**src/rtl/ftdi_tx_packetizer.sv**
```systemverilog
// rtl/ftdi_tx_packetizer.sv - frames 24-bit DMM samples as A5,B2,B1,B0,CSUM bytes into a circular byte buffer
module ftdi_tx_packetizer #(
    parameter int pDataWidth = 8,
    parameter int pDepth     = 16
) (
    input  logic                  iClk,
    input  logic                  iRst,
    input  logic [23:0]           iSample,
    input  logic                  iSampleValid,
    output logic                  oSampleReady,
    output logic [pDataWidth-1:0] oRamRdData,
    output logic                  oPacketAvail,
    input  logic                  iPacketRead,
    output logic                  oOverflow
);

    localparam int AW = $clog2(pDepth);

    typedef enum logic [2:0] {IDLE, HDR, B2, B1, B0, CSUM} state_t;

    state_t                  state;
    state_t                  state_next;
    logic [23:0]             sample_q;
    logic [AW-1:0]           wr_ptr;
    logic [AW-1:0]           wr_ptr_next;
    logic [AW-1:0]           rd_ptr;
    logic [AW-1:0]           rd_ptr_next;
    logic [AW:0]             count;
    logic [AW:0]             count_next;
    logic [pDataWidth-1:0]   mem [pDepth];
    logic                    accept;
    logic                    wr_en;
    logic                    rd_en;
    logic                    ready_next;
    logic [7:0]              wr_byte;
    logic [pDataWidth-1:0]   wr_data;
    logic [pDataWidth-1:0]   rd_data_next;

    assign accept = iSampleValid & oSampleReady;

    always_comb begin
        state_next = state;
        wr_en      = 1'b0;
        wr_byte    = 8'h00;
        case (state)
            IDLE: if (accept) state_next = HDR;
            HDR: begin
                wr_en      = 1'b1;
                wr_byte    = 8'hA5;
                state_next = B2;
            end
            B2: begin
                wr_en      = 1'b1;
                wr_byte    = sample_q[23:16];
                state_next = B1;
            end
            B1: begin
                wr_en      = 1'b1;
                wr_byte    = sample_q[15:8];
                state_next = B0;
            end
            B0: begin
                wr_en      = 1'b1;
                wr_byte    = sample_q[7:0];
                state_next = CSUM;
            end
            CSUM: begin
                wr_en      = 1'b1;
                wr_byte    = sample_q[23:16] + sample_q[15:8] + sample_q[7:0];
                state_next = IDLE;
            end
            default: state_next = IDLE;
        endcase
    end

    always_comb begin
        rd_en       = iPacketRead && (count != '0);
        wr_data     = pDataWidth'(wr_byte);
        wr_ptr_next = wr_ptr + AW'(wr_en);
        rd_ptr_next = rd_ptr + AW'(rd_en);
        case ({wr_en, rd_en})
            2'b10:   count_next = count + 1'b1;
            2'b01:   count_next = count - 1'b1;
            default: count_next = count;
        endcase
        // Accept only when the whole 5-byte frame is guaranteed to fit.
        ready_next = (state_next == IDLE) &&
                     ((32'(count_next) + 32'd5) <= 32'(pDepth));
        // A byte written straight into the next head slot must not be missed.
        if (wr_en && (wr_ptr == rd_ptr_next))
            rd_data_next = wr_data;
        else
            rd_data_next = mem[rd_ptr_next];
    end

    always_ff @(posedge iClk) begin
        if (wr_en) mem[wr_ptr] <= wr_data;
    end

    always_ff @(posedge iClk or posedge iRst) begin
        if (iRst) begin
            state        <= IDLE;
            sample_q     <= '0;
            wr_ptr       <= '0;
            rd_ptr       <= '0;
            count        <= '0;
            oRamRdData   <= '0;
            oPacketAvail <= 1'b0;
            oSampleReady <= 1'b0;
            oOverflow    <= 1'b0;
        end else begin
            state        <= state_next;
            if (accept) sample_q <= iSample;
            wr_ptr       <= wr_ptr_next;
            rd_ptr       <= rd_ptr_next;
            count        <= count_next;
            oRamRdData   <= rd_data_next;
            oPacketAvail <= (count_next != '0);
            oSampleReady <= ready_next;
            if (iSampleValid && !oSampleReady) oOverflow <= 1'b1;
        end
    end

endmodule

```
**config.mk**
```make
export PLATFORM = ihp-sg13g2
export DESIGN_NAME = ftdi_tx_packetizer
export DESIGN_NICKNAME = d
export VERILOG_FILES = /design/src/rtl/ftdi_tx_packetizer.sv
export SDC_FILE = /design/constraint.sdc
export NUM_CORES = 1
export LEC_CHECK = 0
export BUFFER_PORTS_ARGS = -buffer_cell sg13g2_buf_4
export CAP_MARGIN = 20
export CORE_MARGIN = 22
export CORE_UTILIZATION = 35
export CTS_BUF_LIST = sg13g2_buf_16
export CTS_CLUSTER_DIAMETER = 80
export DETAILED_ROUTE_END_ITERATION = 10
export PLACE_DENSITY = 0.62
export SLEW_MARGIN = 10
export SYNTH_ARGS = -nofsm -noshare
export SYNTH_HDL_FRONTEND = slang
export SYNTH_SLANG_ARGS = --single-unit
```
**constraint.sdc**
```tcl
create_clock -name iClk -period 3.8 [get_ports iClk]
set_clock_uncertainty 0.05 [all_clocks]
set_input_delay 0.76 -clock iClk [delete_from_list [all_inputs] [get_ports iClk]]
set_output_delay 0.76 -clock iClk [all_outputs]
set_load 0.005 [all_outputs]
```
==> results of run 1 <==
-- logic make-up after synthesis --
| family | Yosys count | share of synthesized area (%) |
|---|---|---|
| buffers and inverters | 103 | 5.266 |
| other | 1 | 0.04122 |
| and+or+nand+nor | 224 | 11.20 |
| xor gates and xnor gates | 39 | 3.215 |
| DFF | 179 | 49.81 |
| muxes | 189 | 24.10 |
| AOI/OAI and AO/OA | 106 | 6.366 |
-- per-layer routing --
layer | track usage (%) | share of wire, % | vias to the layer above | wire length (um)
Metal1 | - | - | 3522 | -
Metal2 | 15.48 | 54 | 3004 | 17750
Metal3 | 9.796 | 44 | 74 | 14530
Metal4 | 0.02402 | 1.5 | 0 | 481
Metal5 | 0 | 0 | - | 0
-- cells in the mapped netlist, drive strengths merged (9+ instances only) --
master and instances:
o21ai 26, mux2 149, buf 85, dfrbpq 179, mux4 40, nand2b 14, nand2 35, nor3 25
xnor2 30, a21oi 34, nor2 53, xor2 9, inv 18, a21o 30, a22oi 10, nand3 45
nand4 20
-- registers in the layout (all words and copies together) (netlist names) --
name          flops
wr_ptr            4
oOverflow         1
count             5
rd_ptr            4
state             3
oRamRdData        8
oSampleReady      1
sample_q         24
mem             128
oPacketAvail      1
-- critical path, stage by stage --
cell and delay, ns:
buf_4 0.07, inv_1 0.05, a21oi_1 0.21, xnor2_1 0.54
buf_2 0.32, buf_1 0.26, mux4_1 0.30, mux4_1 0.20
mux2_1 0.11
-- layout by cell type (no fill, tap or decap), types with 30 or more instances in the layout --
cell type,synthesis,routed
dfrbpq_1,179,179
mux2_1,140,140
mux4_1,40,40
a21oi_1,34,34
buf_16,1,49
nor2_1,53,53
tiehi,1,128
a21o_1,30,30
nand2_1,35,35
nand3_1,45,45
buf_4,9,38
buf_1,57,84
xnor2_1,30,30
-- final timing paths --
| path | from | slack, ns | depth (start not counted) | endpoint |
|---|---|---|---|---|
| setup / recovery | iPacketRead | 1.09 | 9 | oRamRdData[4] |
| hold / removal | oOverflow | 0.23 | 1 | oOverflow |
| setup reg to reg | count[2] | 1.19 | 8 | oRamRdData[4] |
| hold reg to reg | oOverflow | 0.23 | 1 | oOverflow |
| max in group asynchronous | iRst | 2.16 | 5 | sample_q[14] |
| min in group asynchronous | iRst | 0.77 | 2 | oOverflow |
-- cell type report --
class	instances	area, um2	share of cell area (%)
flip-flops and latches	179	8769	41.41
repair buffers	124	1179	5.569
clock buffers	49	2223	10.50
multi-input cells	558	7904	37.32
inverters	18	101.6	0.4798
clock inverters	13	70.76	0.3342
tie cells	128	929.0	4.387
-- through the flow --
step | instance area [um2] | std cells | hold WS, ns | utilization (%)
after global routing | 21180 | 1069 | 0.2388 | 42.36
final | 21180 | 1069 | 0.2306 | 42.36
after detailed placement | 18880 | 1007 | 0.2281 | 37.77
after global placement | 18880 | 1007 | 0.2270 | 37.77
after floorplan | 18530 | 968 | 0.2228 | -
after CTS | 21180 | 1069 | 0.2337 | 42.36
==> results.txt, run 1 <==
CP Capture Type -> flop
Worst EP arrival -> 2.83 ns
Yosys reg bits -> 179
Hold WC Path Type -> flop to flop
Syn-to-layout area delta -> 20.27%
total CTS buffers -> 49
Clock Tree Buf Depth -> 3
die height -> 268.3 um
Slew Viols, Final -> 0
Cells after Synth -> 841
Initial Util -> 35.22%
GP Congestion -> 0.4786
dpl ws -> 0.7627 ns
CTS root buffer -> buf_16
Tcrit/Tclk final -> 71.44%
Worst slew margin -> 73.35%
Required @ worst endpoint -> 3.92 ns
antenna cells -> 0
CTS clock-pin slew for the worst setup and hold paths -> 0.02 ns
Starting DRT DRC Count -> 279
Seq/Total Area, Yosys -> 49.81%
Yosys Warn Count -> 1
min cycle time layout -> 2.715 ns
setup TNS -> 0 ns
IO buf count -> 38
max-cap violations -> 0
Fin. Hold Viols -> 0
gr usage total -> 6.175%
Sink Count -> 179
total number of vias -> 6,600
hold buffers post-CTS -> 0
fraction of layout cells with a size suffix above 1 -> 9.822%
post-route ant nets -> 0
status -> finished, violations left
FP Rows -> 59
Startpoint Class -> input port
Setup WS post-layout -> 1.085 ns
Post-Route WL -> 32.75 mm
crit path kind -> input port to flop
max-fanout violation count -> 1
setup violators final -> 0
largest net degree at the start of global routing -> 17
top cell type's share of synthesized area -> 49.81%
average routed wire per standard cell -> 30.64 um
n_taps -> 0
Synth cell types -> 35
synthesized area -> 0.01761 mm2
largest cells by area after synthesis -> dfrbpq_1 (50%), mux2_1 (14%), mux4_1 (8.7%)
Congestion Overflow GR -> 0
die area -> 0.07198 mm2
nets -> 1,086
H-tree depth -> 5
worst skew pair latency -> 0.30 ns
Placeable Area -> 0.04999 mm2
Vias/cell -> 6.174
Worst Tran Pin Value -> 0.6681 ns
post-CTS setup buffers -> 0
placed wire-length estimate -> 24.37 mm
fmax -> 368.3 MHz
initial antenna violation count -> 0
RSZ-0062 raised after global routing -> false
first drt pass iteration count -> 4
Synth Flop Type -> dfrbpq_1
CTS tree -> done
worst-path fanout max -> 7
first-pass GRT wire length -> 50.72 mm
Synth area leader -> dfrbpq_1
Die Wd -> 268.3 um
DRC -> 0
I/O Pins -> 39
syn avg cell area -> 20.94 um2
failing checks -> fanout limit
post-CTS sizing -> 0
Fillers -> 2,927
vias in the first global route -> 7,059
Power of run 1 is left out: the tool's default activity adds up to more than one toggle a clock period on the data nets, which glitch-free logic cannot reach.
==> run 2: changes to the inputs <==
==> constraint.sdc (replaced) <==
create_clock -name iClk -period 2.7 [get_ports iClk]
set_clock_uncertainty 0.05 [all_clocks]
set_input_delay 0.54 -clock iClk [delete_from_list [all_inputs] [get_ports iClk]]
set_output_delay 0.54 -clock iClk [all_outputs]
set_load 0.005 [all_outputs]
==> run 2 against run 1 <==
Effect of this change:
- the run still ends with fanout limit unresolved
- die area unchanged
- global-route usage about the same
- cell count increased by 1.4%
- non-clock buffer count increased by 15
- utilization increased by 0.32 points
- via count increased by 2.8%
- cell area increased by 0.75%
- wire length increased by 2.1%
- sequential cell count unchanged
==> results.txt, run 2 (same netlist as run 1, synthesis figures left out) <==
hold buffers post-CTS -> 0
H-tree depth -> 5
status -> finished, violations left
fraction of layout cells with a size suffix above 1 -> 10.98%
RSZ-0062 raised after global routing -> false
Worst EP arrival -> 2.48 ns
Startpoint Class -> flop
CTS clock-pin slew for the worst setup and hold paths -> 0.02 ns
Clock Tree Buf Depth -> 3
R2R Path Start -> sample_q[19]
Die Wd -> 268.3 um
Initial Util -> 35.22%
die height -> 268.3 um
Worst path depth -> 10
setup violators final -> 0
Tcrit/Tclk final -> 88.53%
FP Rows -> 59
Fin. Hold Viols -> 0
routed wl Metal4 -> 755 um
largest net degree at the start of global routing -> 17
failing checks -> fanout limit
Starting DRT DRC Count -> 337
max reg flops -> 128
Largest regs -> mem: 128 flops, sample_q: 24 flops, oRamRdData: 8 flops
die area -> 0.07198 mm2
CP top delay family -> compound AO/OA/AOI/OAI gates
Hold Path Stages -> 1
IO buf count -> 38
initial antenna violation count -> 0
nets -> 1,101
Congestion Overflow GR -> 0
CTS root buffer -> buf_16
worst skew pair latency -> 0.29 ns
n_taps -> 0
Required @ worst endpoint -> 2.79 ns
max-cap violations -> 0
Metal3 WL -> 15.03 mm
Top reg by flops -> mem
worst-path fanout max -> 7
Metal2 wire length -> 17.64 mm
DRC -> 0
slowest stage delay, CP -> 0.25 ns
setup TNS -> 0 ns
max-fanout violation count -> 1
Post-Route WL -> 33.44 mm
total CTS buffers -> 49
reg2reg setup slack -> 0.31 ns
Worst R2R Path Depth -> 10
fmax -> 418.4 MHz
CTS tree -> done
post-route ant nets -> 0
Slew Viols, Final -> 0
Critical Path Start -> sample_q[19]
worst-path cell chain -> xnor2_1 > xnor2_1 > nand3b_1 > a221oi_1 > a221oi_1 > o21ai_1 > buf_1 > buf_1 > a21o_1 > nand4_1
Max stage delay cell, worst path -> xnor2_1
average routed wire per standard cell -> 30.84 um
Syn-to-layout area delta -> 21.18%
gr usage total -> 6.197%
Sink Count -> 179
first drt pass iteration count -> 4
total number of vias -> 6,784
Worst Tran Pin Value -> 0.5362 ns
Vias/cell -> 6.258
antenna cells -> 0
GP Congestion -> 0.4749
Hold WC Path Type -> flop to flop
first-pass GRT wire length -> 51.00 mm
r2r endpoint -> mem[7][7]
most frequent cells in the layout -> dfrbpq_1 (179), mux2_1 (140), tiehi (128)
min cycle time layout -> 2.390 ns
placed wire-length estimate -> 24.55 mm
crit path kind -> flop to flop
Placeable Area -> 0.04999 mm2
Setup crit end -> mem[7][7]
CP Capture Type -> flop
I/O Pins -> 39
most common cell after layout, fill and taps aside -> dfrbpq_1
Worst slew margin -> 78.61%
worst path bufs/invs -> 2
vias in the first global route -> 7,128
run 2: changes by cell type in the layout (fill, tap and decap cells not counted):
cell	delta
buf_1	+1
buf_8	+1
buf_4	+2
buf_2	+11
run 2: timing repair:
| action | 4_1_cts | 5_1_grt |
|---|---|---|
| setup endpoints to repair | 0 | 10 |
| gates resized for setup | 0 | 0 |
| setup buffers | 0 | 2 |
run 2: worst min path at each step:
stage                 to  startpoint  slack (ns)
3_3_place_gp   oOverflow   oOverflow        0.23
6_report       oOverflow   oOverflow        0.23
3_5_place_dp   oOverflow   oOverflow        0.23
5_1_grt        oOverflow   oOverflow        0.26
2_1_floorplan  oOverflow   oOverflow        0.22
4_1_cts        oOverflow   oOverflow        0.24
run 2: per-stage QoR:
| step | instance area, um2 | worst slack, ns | std cells | hold slack [ns] | util (%) |
|---|---|---|---|---|---|
| finish | 21340 | 0.3098 | 1084 | 0.2337 | 42.68 |
| global route | 21340 | 0.02829 | 1084 | 0.2613 | 42.68 |
| CTS | 21300 | 0.2318 | 1082 | 0.2389 | 42.62 |
| detailed placement | 19010 | 0.1844 | 1020 | 0.2328 | 38.03 |
| global placement | 19010 | 0.2412 | 1020 | 0.2252 | 38.03 |
| floorplan | 18530 | 0.5928 | 968 | 0.2228 | - |
run 2: worst register-to-register path, delay by kind of cell, from the launching register on:
| family | cells | stage delay (ns) |
|---|---|---|
| xor gates and xnor gates | 2 | 0.47 |
| DFF | 1 | 0.23 |
| AOI/OAI and AO/OA | 4 | 0.82 |
| and+or+nand+nor | 2 | 0.33 |
| buffers and inverters | 2 | 0.37 |
run 2: metal layers:
layer	GRT usage [%]	part of all wire, %	vias to the layer above
Metal3	9.984	45	129
Metal1	-	-	3544
Metal4	0.006004	2.3	2
Metal2	15.36	53	3109
Metal5	0	0.0090	-
run 2: final cells by class:
| class | instances | area (um2) |
|---|---|---|
| Clock inverter | 13 | 70.76 |
| Clock buffer | 49 | 2223 |
| Multi-Input combinational cell | 558 | 7904 |
| Sequential cell | 179 | 8769 |
| Inverter | 18 | 101.6 |
| Fill cell | 2891 | 28660 |
| Timing Repair Buffer | 139 | 1339 |
| Tie cell | 128 | 929.0 |
Power of run 2 is left out for the same reason.
==> run 3: changes to the inputs <==
==> constraint.sdc (replaced) <==
create_clock -name iClk -period 3 [get_ports iClk]
set_clock_uncertainty 0.05 [all_clocks]
set_input_delay 0.6 -clock iClk [delete_from_list [all_inputs] [get_ports iClk]]
set_output_delay 0.6 -clock iClk [all_outputs]
set_load 0.005 [all_outputs]
==> run 3 against run 2 <==
Effect of this change:
- the run still ends with fanout limit unresolved
- utilization shrank 0.20 points
- cell area shrank 0.48%
- worst hold slack lost 0.0026 ns
- fmax shrank 3.2%
==> results.txt, run 3 (same netlist as run 1, synthesis figures left out) <==
status -> finished, violations left
failing checks -> fanout limit
largest net degree at the start of global routing -> 17
post-route ant nets -> 0
CP Capture Type -> flop
hold buffers post-CTS -> 0
Tcrit/Tclk final -> 82.35%
Top reg by flops -> mem
Vias/cell -> 6.167
Worst Tran Pin Value -> 0.5008 ns
Hold WC Path Type -> flop to flop
initial antenna violation count -> 0
FP Rows -> 59
Worst slew margin -> 80.03%
first drt pass iteration count -> 4
Sink Count -> 179
R2R Path Start -> sample_q[19]
first-pass GRT wire length -> 50.35 mm
max reg flops -> 128
Worst R2R Path Depth -> 11
antenna cells -> 0
fraction of layout cells with a size suffix above 1 -> 10.51%
DRC -> 0
fmax -> 404.8 MHz
r2r endpoint -> mem[2][6]
setup violators final -> 0
most common cell after layout, fill and taps aside -> dfrbpq_1
Clock Tree Buf Depth -> 3
post-CTS sizing -> 0
gr usage total -> 6.064%
total number of vias -> 6,629
Critical Path Start -> sample_q[19]
min cycle time layout -> 2.470 ns
RSZ-0062 raised after global routing -> false
setup TNS -> 0 ns
nets -> 1,092
vias in the first global route -> 7,185
Die Wd -> 268.3 um
Syn-to-layout area delta -> 20.60%
Starting DRT DRC Count -> 283
post-CTS setup buffers -> 0
average routed wire per standard cell -> 30.21 um
Setup crit end -> mem[2][6]
Placeable Area -> 0.04999 mm2
placed wire-length estimate -> 24.37 mm
Fin. Hold Viols -> 0
max-cap violations -> 0
CTS root buffer -> buf_16
IO buf count -> 38
I/O Pins -> 39
n_taps -> 0
Post-Route WL -> 32.48 mm
crit path kind -> flop to flop
Startpoint Class -> flop
worst-path fanout max -> 7
GP Congestion -> 0.4750
die area -> 0.07198 mm2
CTS tree -> done
Largest regs -> mem: 128 flops, sample_q: 24 flops, oRamRdData: 8 flops
most frequent cells in the layout -> dfrbpq_1 (179), mux2_1 (140), tiehi (128)
H-tree depth -> 5
max-fanout violation count -> 1
HP Start -> oOverflow
Initial Util -> 35.22%
worst skew pair latency -> 0.29 ns
Congestion Overflow GR -> 0
total CTS buffers -> 49
reg2reg setup slack -> 0.53 ns
Required @ worst endpoint -> 3.12 ns
die height -> 268.3 um
Worst EP arrival -> 2.59 ns
Slew Viols, Final -> 0
CTS clock-pin slew for the worst setup and hold paths -> 0.02 ns
[run 3: how the worst min path moves through the flow]
stage,endpoint,slack [ns],depth (start not counted)
CTS,oOverflow,0.23,1
finish,oOverflow,0.23,1
global route,oOverflow,0.24,1
floorplan,oOverflow,0.22,1
global placement,oOverflow,0.23,1
detailed placement,oOverflow,0.23,1
[run 3: cell type report]
class	instances	area, um2
tie cells	128	929.0
repair buffers	130	1237
fillers	2887	28760
inverters	18	101.6
clock buffers	49	2223
flip-flops and latches	179	8769
clock inverters	13	70.76
multi-input cells	558	7904
[run 3: critical path, cell delays in order (launching register included)]
cell and delay, ns:
dfrbpq_1 0.22, xnor2_1 0.25, xnor2_1 0.26, nand3b_1 0.22, a221oi_1 0.24, a221oi_1 0.24, a21o_1 0.16, nand4_1 0.04
buf_1 0.17, buf_1 0.19, buf_1 0.18, mux2_1 0.13
[run 3: layer usage]
layer,vias up,track usage (%),routed length [um],part of all wire [%]
Metal1,3531,-,-,-
Metal4,0,0,319,0.98
Metal2,3014,14.83,17400,54
Metal5,-,0,0,0
Metal3,84,9.927,14750,45
[run 3: stage by stage]
stage / hold slack, ns / cell area [um2] / setup slack [ns] / util, % / cells
final: 0.2311 / 21230 / 0.5296 / 42.47 / 1075
after global placement: 0.2256 / 18940 / 0.3834 / 37.89 / 1013
after detailed placement: 0.2280 / 18940 / 0.3595 / 37.89 / 1013
after floorplan: 0.2228 / 18530 / 0.8328 / - / 968
after global routing: 0.2355 / 21230 / 0.3293 / 42.47 / 1075
after CTS: 0.2338 / 21230 / 0.5395 / 42.47 / 1075
Power of run 3 is left out for the same reason.
